==> src/rtl/multi_spi_cfg_seq_if.sv <==
// rtl/multi_spi_cfg_seq_if.sv - table, SPI and status signals of the multi-chip SPI config sequencer
interface multi_spi_cfg_seq_if #(
  parameter int N_CH  = 2,
  parameter int DW    = 24,
  parameter int IDX_W = 6
);
  localparam int CH_W = (N_CH > 1) ? $clog2(N_CH) : 1;

  logic                   i_start;
  logic                   i_lock;
  logic [CH_W+IDX_W-1:0]  o_tbl_addr;
  logic [DW:0]            i_tbl_data;
  logic                   o_spi_sclk;
  logic                   o_spi_mosi;
  logic [N_CH-1:0]        o_spi_cs_n;
  logic                   o_busy;
  logic                   o_done;
  logic                   o_err;
  logic [CH_W-1:0]        o_chan;

  modport master (
    input  i_start, i_lock, i_tbl_data,
    output o_tbl_addr, o_spi_sclk, o_spi_mosi, o_spi_cs_n, o_busy, o_done, o_err, o_chan
  );

  modport slave (
    output i_start, i_lock, i_tbl_data,
    input  o_tbl_addr, o_spi_sclk, o_spi_mosi, o_spi_cs_n, o_busy, o_done, o_err, o_chan
  );
endinterface

==> src/rtl/multi_spi_cfg_seq.sv <==
// rtl/multi_spi_cfg_seq.sv - table-driven SPI configuration sequencer for N_CH chips with PLL lock wait
// Optional macro CFG_LOCK_RETRY_EN: retry the lock channel up to 3 times before flagging an error.
module multi_spi_cfg_seq #(
  parameter int N_CH    = 2,
  parameter int DW      = 24,
  parameter int IDX_W   = 6,
  parameter int CLK_DIV = 8,
  parameter int LOCK_CH = 0,
  parameter int LOCK_TO = 65535
) (
  input  logic                 clk,
  input  logic                 rst,
  multi_spi_cfg_seq_if.master  bus
);
  localparam int CH_W    = (N_CH > 1) ? $clog2(N_CH) : 1;
  localparam int HP_LAST = 2 * DW + 3;
  localparam int HW      = $clog2(HP_LAST + 1);
  localparam int CW      = $clog2(2 * CLK_DIV);

  localparam logic [CW-1:0]    HALF_END   = CW'(CLK_DIV - 1);
  localparam logic [CW-1:0]    GAP_END    = CW'(2 * CLK_DIV - 1);
  localparam logic [HW-1:0]    HP_ONE     = HW'(1);
  localparam logic [HW-1:0]    HP_TWO     = HW'(2);
  localparam logic [HW-1:0]    HP_BITS    = HW'(2 * DW);
  localparam logic [HW-1:0]    HP_CS_END  = HW'(2 * DW + 1);
  localparam logic [HW-1:0]    HP_END     = HW'(HP_LAST);
  localparam logic [IDX_W-1:0] IDX_MAX    = '1;
  localparam logic [19:0]      TO_END     = 20'(LOCK_TO - 1);
  localparam logic [CH_W-1:0]  LAST_CH    = CH_W'(N_CH - 1);
  localparam logic [CH_W-1:0]  LOCK_CH_V  = CH_W'(LOCK_CH);
  localparam bit               LOCK_VALID = (LOCK_CH >= 0) && (LOCK_CH < N_CH);

  typedef enum logic [2:0] {
    S_IDLE, S_FETCH, S_LOAD, S_SHIFT, S_GAP, S_LOCKWAIT, S_DONE, S_ERR
  } state_t;

  state_t            state_q, state_d;
  logic [CH_W-1:0]   ch_q, ch_d;
  logic [IDX_W-1:0]  idx_q, idx_d;
  logic [DW-1:0]     sreg_q, sreg_d;
  logic              last_q, last_d;
  logic [CW-1:0]     cnt_q, cnt_d;
  logic [HW-1:0]     hp_q, hp_d;
  logic [3:0]        lk_q, lk_d;
  logic [19:0]       to_q, to_d;
  logic              done_q, done_d;
  logic              err_q, err_d;
  logic              next_chan;
  logic              is_lock_ch;
  logic              lock_meta, lock_s;
`ifdef CFG_LOCK_RETRY_EN
  logic [1:0]        retry_q, retry_d;
`endif

  always_ff @(posedge clk or posedge rst) begin
    if (rst) begin
      lock_meta <= 1'b0;
      lock_s    <= 1'b0;
    end else begin
      lock_meta <= bus.i_lock;
      lock_s    <= lock_meta;
    end
  end

  always_ff @(posedge clk or posedge rst) begin
    if (rst) begin
      state_q <= S_IDLE;
      ch_q    <= '0;
      idx_q   <= '0;
      sreg_q  <= '0;
      last_q  <= 1'b0;
      cnt_q   <= '0;
      hp_q    <= '0;
      lk_q    <= '0;
      to_q    <= '0;
      done_q  <= 1'b0;
      err_q   <= 1'b0;
`ifdef CFG_LOCK_RETRY_EN
      retry_q <= '0;
`endif
    end else begin
      state_q <= state_d;
      ch_q    <= ch_d;
      idx_q   <= idx_d;
      sreg_q  <= sreg_d;
      last_q  <= last_d;
      cnt_q   <= cnt_d;
      hp_q    <= hp_d;
      lk_q    <= lk_d;
      to_q    <= to_d;
      done_q  <= done_d;
      err_q   <= err_d;
`ifdef CFG_LOCK_RETRY_EN
      retry_q <= retry_d;
`endif
    end
  end

  assign is_lock_ch = LOCK_VALID && (ch_q == LOCK_CH_V);

  always_comb begin
    state_d   = state_q;
    ch_d      = ch_q;
    idx_d     = idx_q;
    sreg_d    = sreg_q;
    last_d    = last_q;
    cnt_d     = cnt_q;
    hp_d      = hp_q;
    lk_d      = lk_q;
    to_d      = to_q;
    done_d    = done_q;
    err_d     = err_q;
    next_chan = 1'b0;
`ifdef CFG_LOCK_RETRY_EN
    retry_d   = retry_q;
`endif
    case (state_q)
      S_IDLE: begin
        if (bus.i_start) begin
          state_d = S_FETCH;
          ch_d    = '0;
          idx_d   = '0;
          done_d  = 1'b0;
          err_d   = 1'b0;
`ifdef CFG_LOCK_RETRY_EN
          retry_d = '0;
`endif
        end
      end
      S_FETCH: state_d = S_LOAD;
      S_LOAD: begin
        sreg_d  = bus.i_tbl_data[DW-1:0];
        last_d  = bus.i_tbl_data[DW];
        cnt_d   = '0;
        hp_d    = '0;
        state_d = S_SHIFT;
      end
      // Each half-period: 0 guard, 1 select setup, 2..2DW bit clocks, 2DW+1 deselect hold, rest guard.
      S_SHIFT: begin
        if (cnt_q == HALF_END) begin
          cnt_d = '0;
          if (hp_q == HP_END) state_d = S_GAP;
          else                hp_d    = hp_q + HP_ONE;
          if (!hp_q[0] && hp_q >= HP_TWO) sreg_d = {sreg_q[DW-2:0], 1'b0};
        end else begin
          cnt_d = cnt_q + CW'(1);
        end
      end
      S_GAP: begin
        if (cnt_q == GAP_END) begin
          cnt_d = '0;
          if (!last_q && idx_q != IDX_MAX) begin
            idx_d   = idx_q + IDX_W'(1);
            state_d = S_FETCH;
          end else if (is_lock_ch) begin
            lk_d    = '0;
            to_d    = '0;
            state_d = S_LOCKWAIT;
          end else begin
            next_chan = 1'b1;
          end
        end else begin
          cnt_d = cnt_q + CW'(1);
        end
      end
      S_LOCKWAIT: begin
        lk_d = lock_s ? lk_q + 4'd1 : 4'd0;
        to_d = to_q + 20'd1;
        if (lock_s && lk_q == 4'd15) begin
          next_chan = 1'b1;
        end else if (to_q == TO_END) begin
`ifdef CFG_LOCK_RETRY_EN
          if (retry_q != 2'd3) begin
            retry_d = retry_q + 2'd1;
            idx_d   = '0;
            state_d = S_FETCH;
          end else begin
            err_d   = 1'b1;
            state_d = S_ERR;
          end
`else
          err_d   = 1'b1;
          state_d = S_ERR;
`endif
        end
      end
      S_DONE:  state_d = S_IDLE;
      S_ERR:   state_d = S_IDLE;
      default: state_d = S_IDLE;
    endcase
    if (next_chan) begin
      if (ch_q == LAST_CH) begin
        done_d  = 1'b1;
        state_d = S_DONE;
      end else begin
        ch_d    = ch_q + CH_W'(1);
        idx_d   = '0;
        state_d = S_FETCH;
      end
    end
  end

  logic cs_act;
  assign cs_act         = (state_q == S_SHIFT) && (hp_q >= HP_ONE) && (hp_q <= HP_CS_END);
  assign bus.o_spi_cs_n = cs_act ? ~(N_CH'(1) << ch_q) : '1;
  assign bus.o_spi_sclk = (state_q == S_SHIFT) && (hp_q >= HP_TWO) && (hp_q <= HP_BITS) && !hp_q[0];
  assign bus.o_spi_mosi = (state_q == S_SHIFT) && (hp_q >= HP_ONE) && (hp_q <= HP_BITS) && sreg_q[DW-1];
  assign bus.o_tbl_addr = {ch_q, idx_q};
  assign bus.o_busy     = (state_q != S_IDLE) && (state_q != S_DONE) && (state_q != S_ERR);
  assign bus.o_done     = done_q;
  assign bus.o_err      = err_q;
  assign bus.o_chan     = ch_q;
endmodule

==> src/flat_wrapper.sv <==
// flat-port wrapper written by rule: the top's interface ports become plain ports
module multi_spi_cfg_seq_flat 
#(
  parameter int N_CH    = 2,
  parameter int DW      = 24,
  parameter int IDX_W   = 6,
  parameter int CLK_DIV = 8,
  parameter int LOCK_CH = 0,
  parameter int LOCK_TO = 65535
)
  (clk, rst, bus_i_start, bus_i_lock, bus_i_tbl_data, bus_o_tbl_addr, bus_o_spi_sclk, bus_o_spi_mosi, bus_o_spi_cs_n, bus_o_busy, bus_o_done, bus_o_err, bus_o_chan);
  multi_spi_cfg_seq_if #(.N_CH(N_CH), .DW(DW), .IDX_W(IDX_W)) bus_i ();
  input  logic clk;
  input  logic rst;
  input wire logic [$bits(bus_i.i_start)-1:0] bus_i_start;
  input wire logic [$bits(bus_i.i_lock)-1:0] bus_i_lock;
  input wire logic [$bits(bus_i.i_tbl_data)-1:0] bus_i_tbl_data;
  output wire logic [$bits(bus_i.o_tbl_addr)-1:0] bus_o_tbl_addr;
  output wire logic [$bits(bus_i.o_spi_sclk)-1:0] bus_o_spi_sclk;
  output wire logic [$bits(bus_i.o_spi_mosi)-1:0] bus_o_spi_mosi;
  output wire logic [$bits(bus_i.o_spi_cs_n)-1:0] bus_o_spi_cs_n;
  output wire logic [$bits(bus_i.o_busy)-1:0] bus_o_busy;
  output wire logic [$bits(bus_i.o_done)-1:0] bus_o_done;
  output wire logic [$bits(bus_i.o_err)-1:0] bus_o_err;
  output wire logic [$bits(bus_i.o_chan)-1:0] bus_o_chan;
  assign bus_i.i_start = bus_i_start;
  assign bus_i.i_lock = bus_i_lock;
  assign bus_i.i_tbl_data = bus_i_tbl_data;
  assign bus_o_tbl_addr = bus_i.o_tbl_addr;
  assign bus_o_spi_sclk = bus_i.o_spi_sclk;
  assign bus_o_spi_mosi = bus_i.o_spi_mosi;
  assign bus_o_spi_cs_n = bus_i.o_spi_cs_n;
  assign bus_o_busy = bus_i.o_busy;
  assign bus_o_done = bus_i.o_done;
  assign bus_o_err = bus_i.o_err;
  assign bus_o_chan = bus_i.o_chan;
  multi_spi_cfg_seq #(.N_CH(N_CH), .DW(DW), .IDX_W(IDX_W), .CLK_DIV(CLK_DIV), .LOCK_CH(LOCK_CH), .LOCK_TO(LOCK_TO)) u_core (.clk(clk), .rst(rst), .bus(bus_i));
endmodule
==> config.mk <==
export PLATFORM = ihp-sg13g2
export DESIGN_NAME = multi_spi_cfg_seq_flat
export DESIGN_NICKNAME = d
export VERILOG_FILES = /design/src/rtl/multi_spi_cfg_seq_if.sv /design/src/rtl/multi_spi_cfg_seq.sv /design/src/flat_wrapper.sv
export SDC_FILE = /design/constraint.sdc
export NUM_CORES = 1
export LEC_CHECK = 0
export ABC_AREA = 1
export BUFFER_PORTS_ARGS = -buffer_cell sg13g2_buf_1
export CAP_MARGIN = 20
export CORE_MARGIN = 22
export CORE_UTILIZATION = 63
export CTS_CLUSTER_DIAMETER = 60
export DETAILED_ROUTE_END_ITERATION = 8
export PLACE_DENSITY = 0.85
export RECOVER_POWER = 25
export SLEW_MARGIN = 20
export SYNTH_ARGS = -nofsm -noshare
export SYNTH_HDL_FRONTEND = slang
export SYNTH_SLANG_ARGS = --single-unit
==> constraint.sdc <==
create_clock -name clk -period 4.1 [get_ports clk]
set_input_delay 0.41 -clock clk [delete_from_list [all_inputs] [get_ports clk]]
set_output_delay 0.41 -clock clk [all_outputs]
set_load 0.1 [all_outputs]
======== After elaboration in Yosys (flattened, before gate mapping) ========
Cells that the tools add are included.
cells by class
  shift-type cells ........................ 1
  bitwise gates (word level) .............. 1
  equal/unequal tests ..................... 31
  reductions and logical operators ........ 26
  $lt $le $gt $ge ......................... 4
  muxes and demuxes ....................... 53
  add/subtract/negate cells ............... 6
operators by type and width
  cell                                                    number
  two-way mux 20 bit                                      3
  two-way mux 24 bit                                      2
  one-hot mux 24 bit (2 select lines)                     1
  two-way mux 6 bit                                       7
  one-hot mux 20 bit (2 select lines)                     1
  two-way mux 3 bit                                       10
  two-way mux 4 bit                                       6
  one-hot mux 6 bit (2 select lines)                      2
  one-hot mux 3 bit (7 select lines)                      1
  adder 20 x 1 -> 20 bit (second input constant)          1
  equality test 20 x 16 -> 1 bit (second input constant)  1
  two-way mux 1 bit                                       15
  adder 6 x 1 -> 6 bit (second input constant)            2
  equality test 3 bit (second input constant)             4
  <= comparator 6 bit (second input constant)             2
  logical AND 1 bit                                       12
  inequality test 3 x 1 -> 1 bit (second input constant)  4
  one-hot mux 4 bit (3 select lines)                      1
  inequality test 2 bit (second input constant)           5
  adder 4 x 1 -> 4 bit (second input constant)            2
  equality test 4 bit (second input constant)             2
  inequality test 2 x 1 -> 1 bit (second input constant)  4
  one-hot mux 4 bit (2 select lines)                      1
  AND reduction 4 bit                                     2
  other kinds (22)                                        31
storage, ports and cells
  input port bits ......................... 29
  bits in registers ....................... 73

======== Depth between registers and ports, before layout ========
Gate-level depths: netlist (run 1).
  depth in word-level cells ............... 7
  depth in mapped cells ................... 12

======== Least setup slack after synthesis (run 1) ========
No wires, ideal clock.
  kind .................................... register -> output
  start point ............................. register u_core.state_q[2]
  end point ............................... output port bus_o_spi_sclk
  slack ................................... 1.815 ns
  stages on the path, launching flop included .. 8
  arrival ................................. 1.875 ns
  cell sequence ........................... dfrbpq_1 buf_8 inv_4 nand2_1 nor2_1 buf_2 inv_1 nor4_1
on the way
  word-level cells in the longest chain between the ends .. 4
RTL lines
  item                             line                      text
  from (decl)                      multi_spi_cfg_seq.sv:37   state_t state_q, state_d;
  from (signal assigned)           multi_spi_cfg_seq.sv:82   state_q <= state_d;
  equality test 3 x 2 -> 1 bit     multi_spi_cfg_seq.sv:206  assign bus.o_spi_sclk = (state_q == S_SHIFT) && (hp_q >= HP_TWO) && (hp_q <= HP_BITS) && !hp_q[0];
  logical AND 1 bit (3 in series)  multi_spi_cfg_seq.sv:206
  to (decl)                        flat_wrapper.sv:19        output wire logic [$bits(bus_i.o_spi_sclk)-1:0] bus_o_spi_sclk;
Every way passes these cells.

======== Final worst setup path (run 1) ========
Same ends and word-level chain as after synthesis.

==> results.md, run 1 <==
- Yosys top cell area share: 49.86%
- CTS Sinks: 73
- # resized after CTS: 0
- Total CTS buffers: 17
- Die area: roughly 23000 um^2
- # IOs: 44
- Yosys warns: 1
- Hold Path Depth: 1
- Maximum operating frequency: ~0.46 GHz
- Final Wtd Congestion: roughly 0.53
- Setup Total Neg Slack: 0 ps
- DPL Wire Length: between 9000 and 10000 um
- CTS clk-pin slew, worst paths: about 30 ps
- Commonest non-fill, non-tap cell in the layout: nand2_1
- Max-fanout violation count: 1
- Total Routed Length: about 12000 um
- RR Startpoint: u_core.state_q[2]
- ANT cells: 0
- Share of cells above drive strength 1: under 10%
- Nets@finish: 596
- PwrDens: about 190 nW/um^2
- Hold slack: around 170 ps
- DRC Markers: 0
- Final period demand of the worst path: 2193 ps
- Initial antenna violation count: 0
- Total of max-cap violations: 0
- Most frequent cells in the layout: nand2_1 (90), o21ai_1 (87), buf_1 (74)
- Rows: 28
- Hold Vio Cnt, Final: 0
- Final Setup Violations: 0
- Register area share after synthesis: between 40% and 50%
- First-pass GRT wire length: a little under 20000 um
- Die width: around 150 um
- Cell taking the most area after synthesis: dfrbpq_1
- DRT Pass-1 Iters: 5
- Final antenna-violating net count: 0
- Htree depth: 4
- Worst Setup Path Type: reg -> out
- Vias: approximately 3400
- Hold Crit Class: in -> reg
- Clock Skews: approximately 4.8 ps
- Setup bufs post-CTS: 0
- Largest net degree at the start of global routing: 17
- Worst-skew pair later-pin latency: about 330 ps
- Overflow after GRT: 0
- Wire per inst: 20.84 um
- Distinct cells, synth: 30
- Core Area: approximately 11000 um^2
- Reg-to-Reg End: u_core.sreg_q[11]
- Worst Setup Start Kind: register
- Mean area per synthesized cell: 14.52 um^2
- Worst VDD drop: 3.040 mV
- Area contributors post-synth: dfrbpq_1 (50%), o21ai_1 (11%), nand2_1 (9.1%)
- Sink of the worst hold path: u_core.lock_meta
- Leakage Power: 255.9 nW
- Slew margin rel.: between 70% and 80%
- Area growth syn-to-layout: 9.942%
- Slew Viols, Final: 0
- Slew @ Worst Pin: 515.7 ps
- WP data required: roughly 3700 ps
- Tapcells: 0
- Tot Pwr: 1.485 mW
- Critical path peak fanout: 7
- R2R depth: 12
- Reg-to-reg slack, setup: around 2200 ps
- Global-route usage over all layers: 7.669%
- Vias in the first global route: roughly 3400
- Clock Path Buffers: 2
- DR vias/cell: 6.017
- CTS tree: done
- Post-synthesis cell area: roughly 7200 um^2
- Status: finished, violations left
- Drt initial violations: 258
- Starting Density: roughly 64%
- Hold_buf cts: 0
- Critical Path AT: 1780 ps
- Root Driver: buf_4
- Failing checks: max-fanout violations
- Syn nets: 523
- Critical path endpoint category: primary output
- RSZ-0062 raised after global routing: no
- DIE HEIGHT: between 150 and 200 um
- #FFs+latches synth: between 70 and 80
- Tcrit/Tclk final: a little over half
- Cell count after synthesis: roughly 490
- Min-delay src: bus_i_lock
- Port bufs: 43
## sequential cells by signal (all words and copies together) (netlist names), 3 cells and up
name	flops
u_core.cnt_q	4
u_core.to_q	20
u_core.idx_q	6
u_core.lk_q	4
u_core.sreg_q	24
u_core.state_q	3
u_core.hp_q	6
## worst max-delay path by stage
stage                      start                 to  slack [ps]  cells past startpoint
6_report       u_core.state_q[2]     bus_o_spi_sclk        1910                      7
5_1_grt        u_core.state_q[2]     bus_o_spi_sclk        1740                      7
4_1_cts        u_core.state_q[2]     bus_o_spi_sclk        1960                      7
3_5_place_dp   u_core.state_q[2]  u_core.sreg_q[15]        2300                     12
3_3_place_gp   u_core.state_q[2]     bus_o_spi_sclk        2390                      7
2_1_floorplan  u_core.state_q[2]     bus_o_spi_sclk        1820                      7
## critical path: stages, from the launching register on
cell and delay, ps:
dfrbpq_1 230, inv_1 90, nand2_1 130, nor2_1 200, buf_1 160, inv_1 110, nor4_1 160, buf_1 370
## metal layers
metal	wire, um	track usage [%]	part of all wire [%]	vias up
Metal2	6281	19.92	53	1518
Metal3	5229	11.72	44	107
Metal1	-	-	-	1815
Metal4	400	0.06283	3.4	2
Metal5	6	0	0.050	-
## stage by stage
step	setup slack (ps)	cells	util, %	cell area (um^2)
2_1_floorplan	1815	494	-	7172
3_3_place_gp	2387	548	66.15	7461
4_1_cts	1957	572	69.96	7891
3_5_place_dp	2297	548	66.15	7461
6_report	1907	572	69.92	7885
5_1_grt	1740	572	69.92	7885
## logic make-up (layout without fill, tap and decap cells)
| family | count (synthesis) | after routing | share of synthesized area, % |
|---|---|---|---|
| AOI/OAI and AO/OA | 119 | 119 | 15.28 |
| and+or+nand+nor | 212 | 212 | 24.99 |
| DFF | 73 | 73 | 49.86 |
| buffers and inverters | 83 | 161 | 8.449 |
| xor gates and xnor gates | 7 | 7 | 1.417 |
## layout make-up
cell class              instances  area, um^2
clock buffers                  17       391.9
clock inverters                 7       38.10
fillers                       541        3393
inverters                      63       352.0
multi-input cells             338        2990
flip-flops and latches         73        3576
repair buffers                 74       537.1
## cells in the mapped netlist, drive strengths merged
master	instances
nand2	96
o21ai	87
dfrbpq	73
inv	63
nor2	34
nand2b	31
a21oi	28
buf	20
nor3	20
nand3	19
xnor2	6
nand4	4
nor2b	3
a21o	2
a22oi	2
and3	2
nand3b	2
nor4	1
xor2	1
## power by group
part	internal (mW)	switching, mW
combinational	0.0133	0.0232
sequential	0.956	0.00386
clock	0.299	0.190
Power figures use the tool's default switching activity.
==> run 2, diff against run 1 <==
--- a/config.mk
+++ b/config.mk
@@ -9,10 +9,10 @@
 export BUFFER_PORTS_ARGS = -buffer_cell sg13g2_buf_1
 export CAP_MARGIN = 20
 export CORE_MARGIN = 22
-export CORE_UTILIZATION = 63
+export CORE_UTILIZATION = 59
 export CTS_CLUSTER_DIAMETER = 60
 export DETAILED_ROUTE_END_ITERATION = 8
-export PLACE_DENSITY = 0.85
+export PLACE_DENSITY = 0.8
 export RECOVER_POWER = 25
 export SLEW_MARGIN = 20
 export SYNTH_ARGS = -nofsm -noshare
==> constraint.sdc (replaced) <==
create_clock -name clk -period 2.3 [get_ports clk]
set_input_delay 0.23 -clock clk [delete_from_list [all_inputs] [get_ports clk]]
set_output_delay 0.23 -clock clk [all_outputs]
set_load 0.1 [all_outputs]
==> run 2 against run 1 <==
Net effect: the flow still finishes with violations (max-fanout violations); critical endpoint unchanged; via count rose by 0.78%; setup slack got worse by 1600 ps; clock power rose by 79%.
==> results.md, run 2 (synthesis gave the netlist of run 1 again) <==
- # IOs: 44 (unchanged)
- CP Depth: 7 (unchanged)
- Slew margin rel.: 78.31% (-1.1 points)
- Total CTS buffers: 17 (unchanged)
- Biggest regs: u_core.sreg_q (24), u_core.to_q (20)
- Port bufs: 43 (unchanged)
- CTS clk-pin slew, worst paths: 30 ps (about the same)
- DPL Wire Length: 9290 um (+0.52%)
- # resized after CTS: 0 (unchanged)
- Setup Total Neg Slack: 0 ps (unchanged)
- Total of max-cap violations: 0 (unchanged)
- Post-Place Worst Slack: 648.8 ps (-1648 ps)
- Vias: 3469 (+0.78%)
- Slowest cell on crit path: buf_1
- WP data required: 2070 ps (-1620 ps)
- Worst Setup Path Type: reg -> out
- Fin area: 7923 um^2 (+0.48%)
- DRT Pass-1 Iters: 4 (-1)
- Largest net degree at the start of global routing: 17 (unchanged)
- Hold Crit Class: in -> reg
- Htree depth: 4 (unchanged)
- CTS tree: done
- Final Wtd Congestion: 0.5157 (-2.6%)
- Most frequent cells in the layout: nand2_1 (90), o21ai_1 (87), buf_1 (75)
- Metal4 capacity usage during global routing: 0.09681% (+0.034 points)
- GR Util Metal2: 18.84% (-1.1 points)
- Final period demand of the worst path: 1973 ps
- Hold slack: 55.50 ps (-114.9 ps)
- Biggest register: u_core.sreg_q
- Status: finished, violations left
- Total Routed Length: 12010 um (+0.77%)
- Critical Path AT: 1740 ps (-40 ps)
- Wire per inst: 20.89 um (+0.25%)
- R2R depth: 11 (-1)
- Worst path buffer plus inverter count: 4 (unchanged)
- Overflow after GRT: 0 (unchanged)
- Clock Path Buffers: 2 (unchanged)
- Critical path peak fanout: 7 (unchanged)
- RR Startpoint: u_core.state_q[2]
- Slew @ Worst Pin: 543.9 ps (+28.21 ps)
- Final Setup Violations: 0 (unchanged)
- WL Metal4: 514 um (+28%)
- Worst Setup Start Kind: register
- Worst VDD drop: 3.144 mV (+3.4%)
- Metal3 Track Usage GR: 10.96% (-0.76 points)
- Hold_buf cts: 1 (+1)
- Reg-to-reg slack, setup: 610 ps (-1580 ps)
- Commonest non-fill, non-tap cell in the layout: nand2_1
- Clock Skews: 6.573 ps (+1.784 ps)
- PwrDens: 334.6 nW/um^2 (+78%)
- Root Driver: buf_4
- RSZ-0062 raised after global routing: no
- Max FFs per register: 24 (unchanged)
- Most frequent cell on the critical path: buf_1
- DRC Markers: 0 (unchanged)
- Crit path from: u_core.state_q[2]
- Core Util, Final: 68.11% (-1.8 points)
- Failing checks: max-fanout violations
- CTS Sinks: 73 (unchanged)
- Vias in the first global route: 3327 (-2.3%)
- Starting Density: 61.65% (-1.9 points)
- Rows: 28 (unchanged)
- Area growth syn-to-layout: 10.47%
- Reg-to-Reg End: u_core.sreg_q[12]
- DRT Metal2 WL: 6103 um (-2.8%)
- Setup bufs post-CTS: 0 (unchanged)
- Core Area: 11630 um^2 (+3.2%)
- DR WL Metal3: 5392 um (+3.1%)
- Slew Viols, Final: 0 (unchanged)
- GRT Max-Usage Layer: Metal2
- ANT cells: 0 (unchanged)
- Max incr delay on CP: 380 ps (about the same)
- Tapcells: 0 (unchanged)
- Worst-skew pair later-pin latency: 340 ps (about the same)
- Maximum operating frequency: just over 0.5 GHz
- DIE HEIGHT: 154.3 um (+2.4%)
- Hold Vio Cnt, Final: 0 (unchanged)
- Leakage Power: 276.9 nW (+8.2%)
- DR vias/cell: 6.033 (+0.26%)
- Initial antenna violation count: 0 (unchanged)
- Drt initial violations: 280 (+8.5%)
- Cell family with most CP delay: buffers and inverters
- Tcrit/Tclk final: about 86%
- Post-Place Cell Area: 7477 um^2 (+0.22%)
- Max-fanout violation count: 1 (unchanged)
- Share of cells above drive strength 1: 7.130% (+0.31 points)
- Critical path endpoint category: primary output
- First-pass GRT wire length: 19700 um (-0.62%)
- Final antenna-violating net count: 0 (unchanged)
- Nets@finish: 599 (+0.50%)
- Critical Path, Cell by Cell: inv_4, nand2_1, nor2_1, buf_1, inv_1, nor4_1, buf_1
- CP endpoint: bus_o_spi_sclk
- Die area: 23790 um^2 (+4.8%)
- Die width: 154.3 um (+2.4%)
- Worst setup margin: 326.8 ps (-1580 ps)
- Global-route usage over all layers: 7.238% (-0.43 points)
## run 2: report_power, final
| part | switching [mW] | internal (mW) |
|---|---|---|
| Combinational | 0.0420 | 0.0249 |
| Sequential | 0.00724 | 1.70 |
| Clock | 0.339 | 0.533 |
## run 2: worst min path at each step
stage                            startpoint          endpoint  slack [ps]  depth (start not counted)
after floorplan            u_core.lock_meta     u_core.lock_s         180                          0
after global placement     u_core.lock_meta     u_core.lock_s         180                          0
after detailed placement   u_core.lock_meta     u_core.lock_s         190                          0
after CTS                 bus_i_tbl_data[0]  u_core.sreg_q[0]          40                          3
after global routing      bus_i_tbl_data[0]  u_core.sreg_q[0]          40                          3
final                     bus_i_tbl_data[0]  u_core.sreg_q[0]          60                          3
## run 2: through the flow
| step | cells | power, mW |
|---|---|---|
| after floorplan | 494 | 1.770 |
| after global placement | 550 | 1.792 |
| after detailed placement | 550 | 1.794 |
| after CTS | 575 | 2.668 |
| after global routing | 575 | 2.725 |
| final | 575 | 2.652 |
## run 2: tightest hold or removal path: cells and delay by family
kind | cells | cell delay [ps]
and+or+nand+nor | 1 | 40
buffers and inverters | 1 | 50
AOI/OAI and AO/OA | 1 | 40
## run 2: layout make-up
type                    instances  area, um^2
repair buffers                 77       569.7
inverters                      63       357.4
fillers                       560        3710
flip-flops and latches         73        3576
clock inverters                 7       38.10
multi-input cells             338        2990
clock buffers                  17       391.9
## run 2: metal layers
metal	part of all wire, %	up-vias
Metal3	45	119
Metal1	-	1818
Metal4	4.3	0
Metal2	51	1532
Metal5	0	-
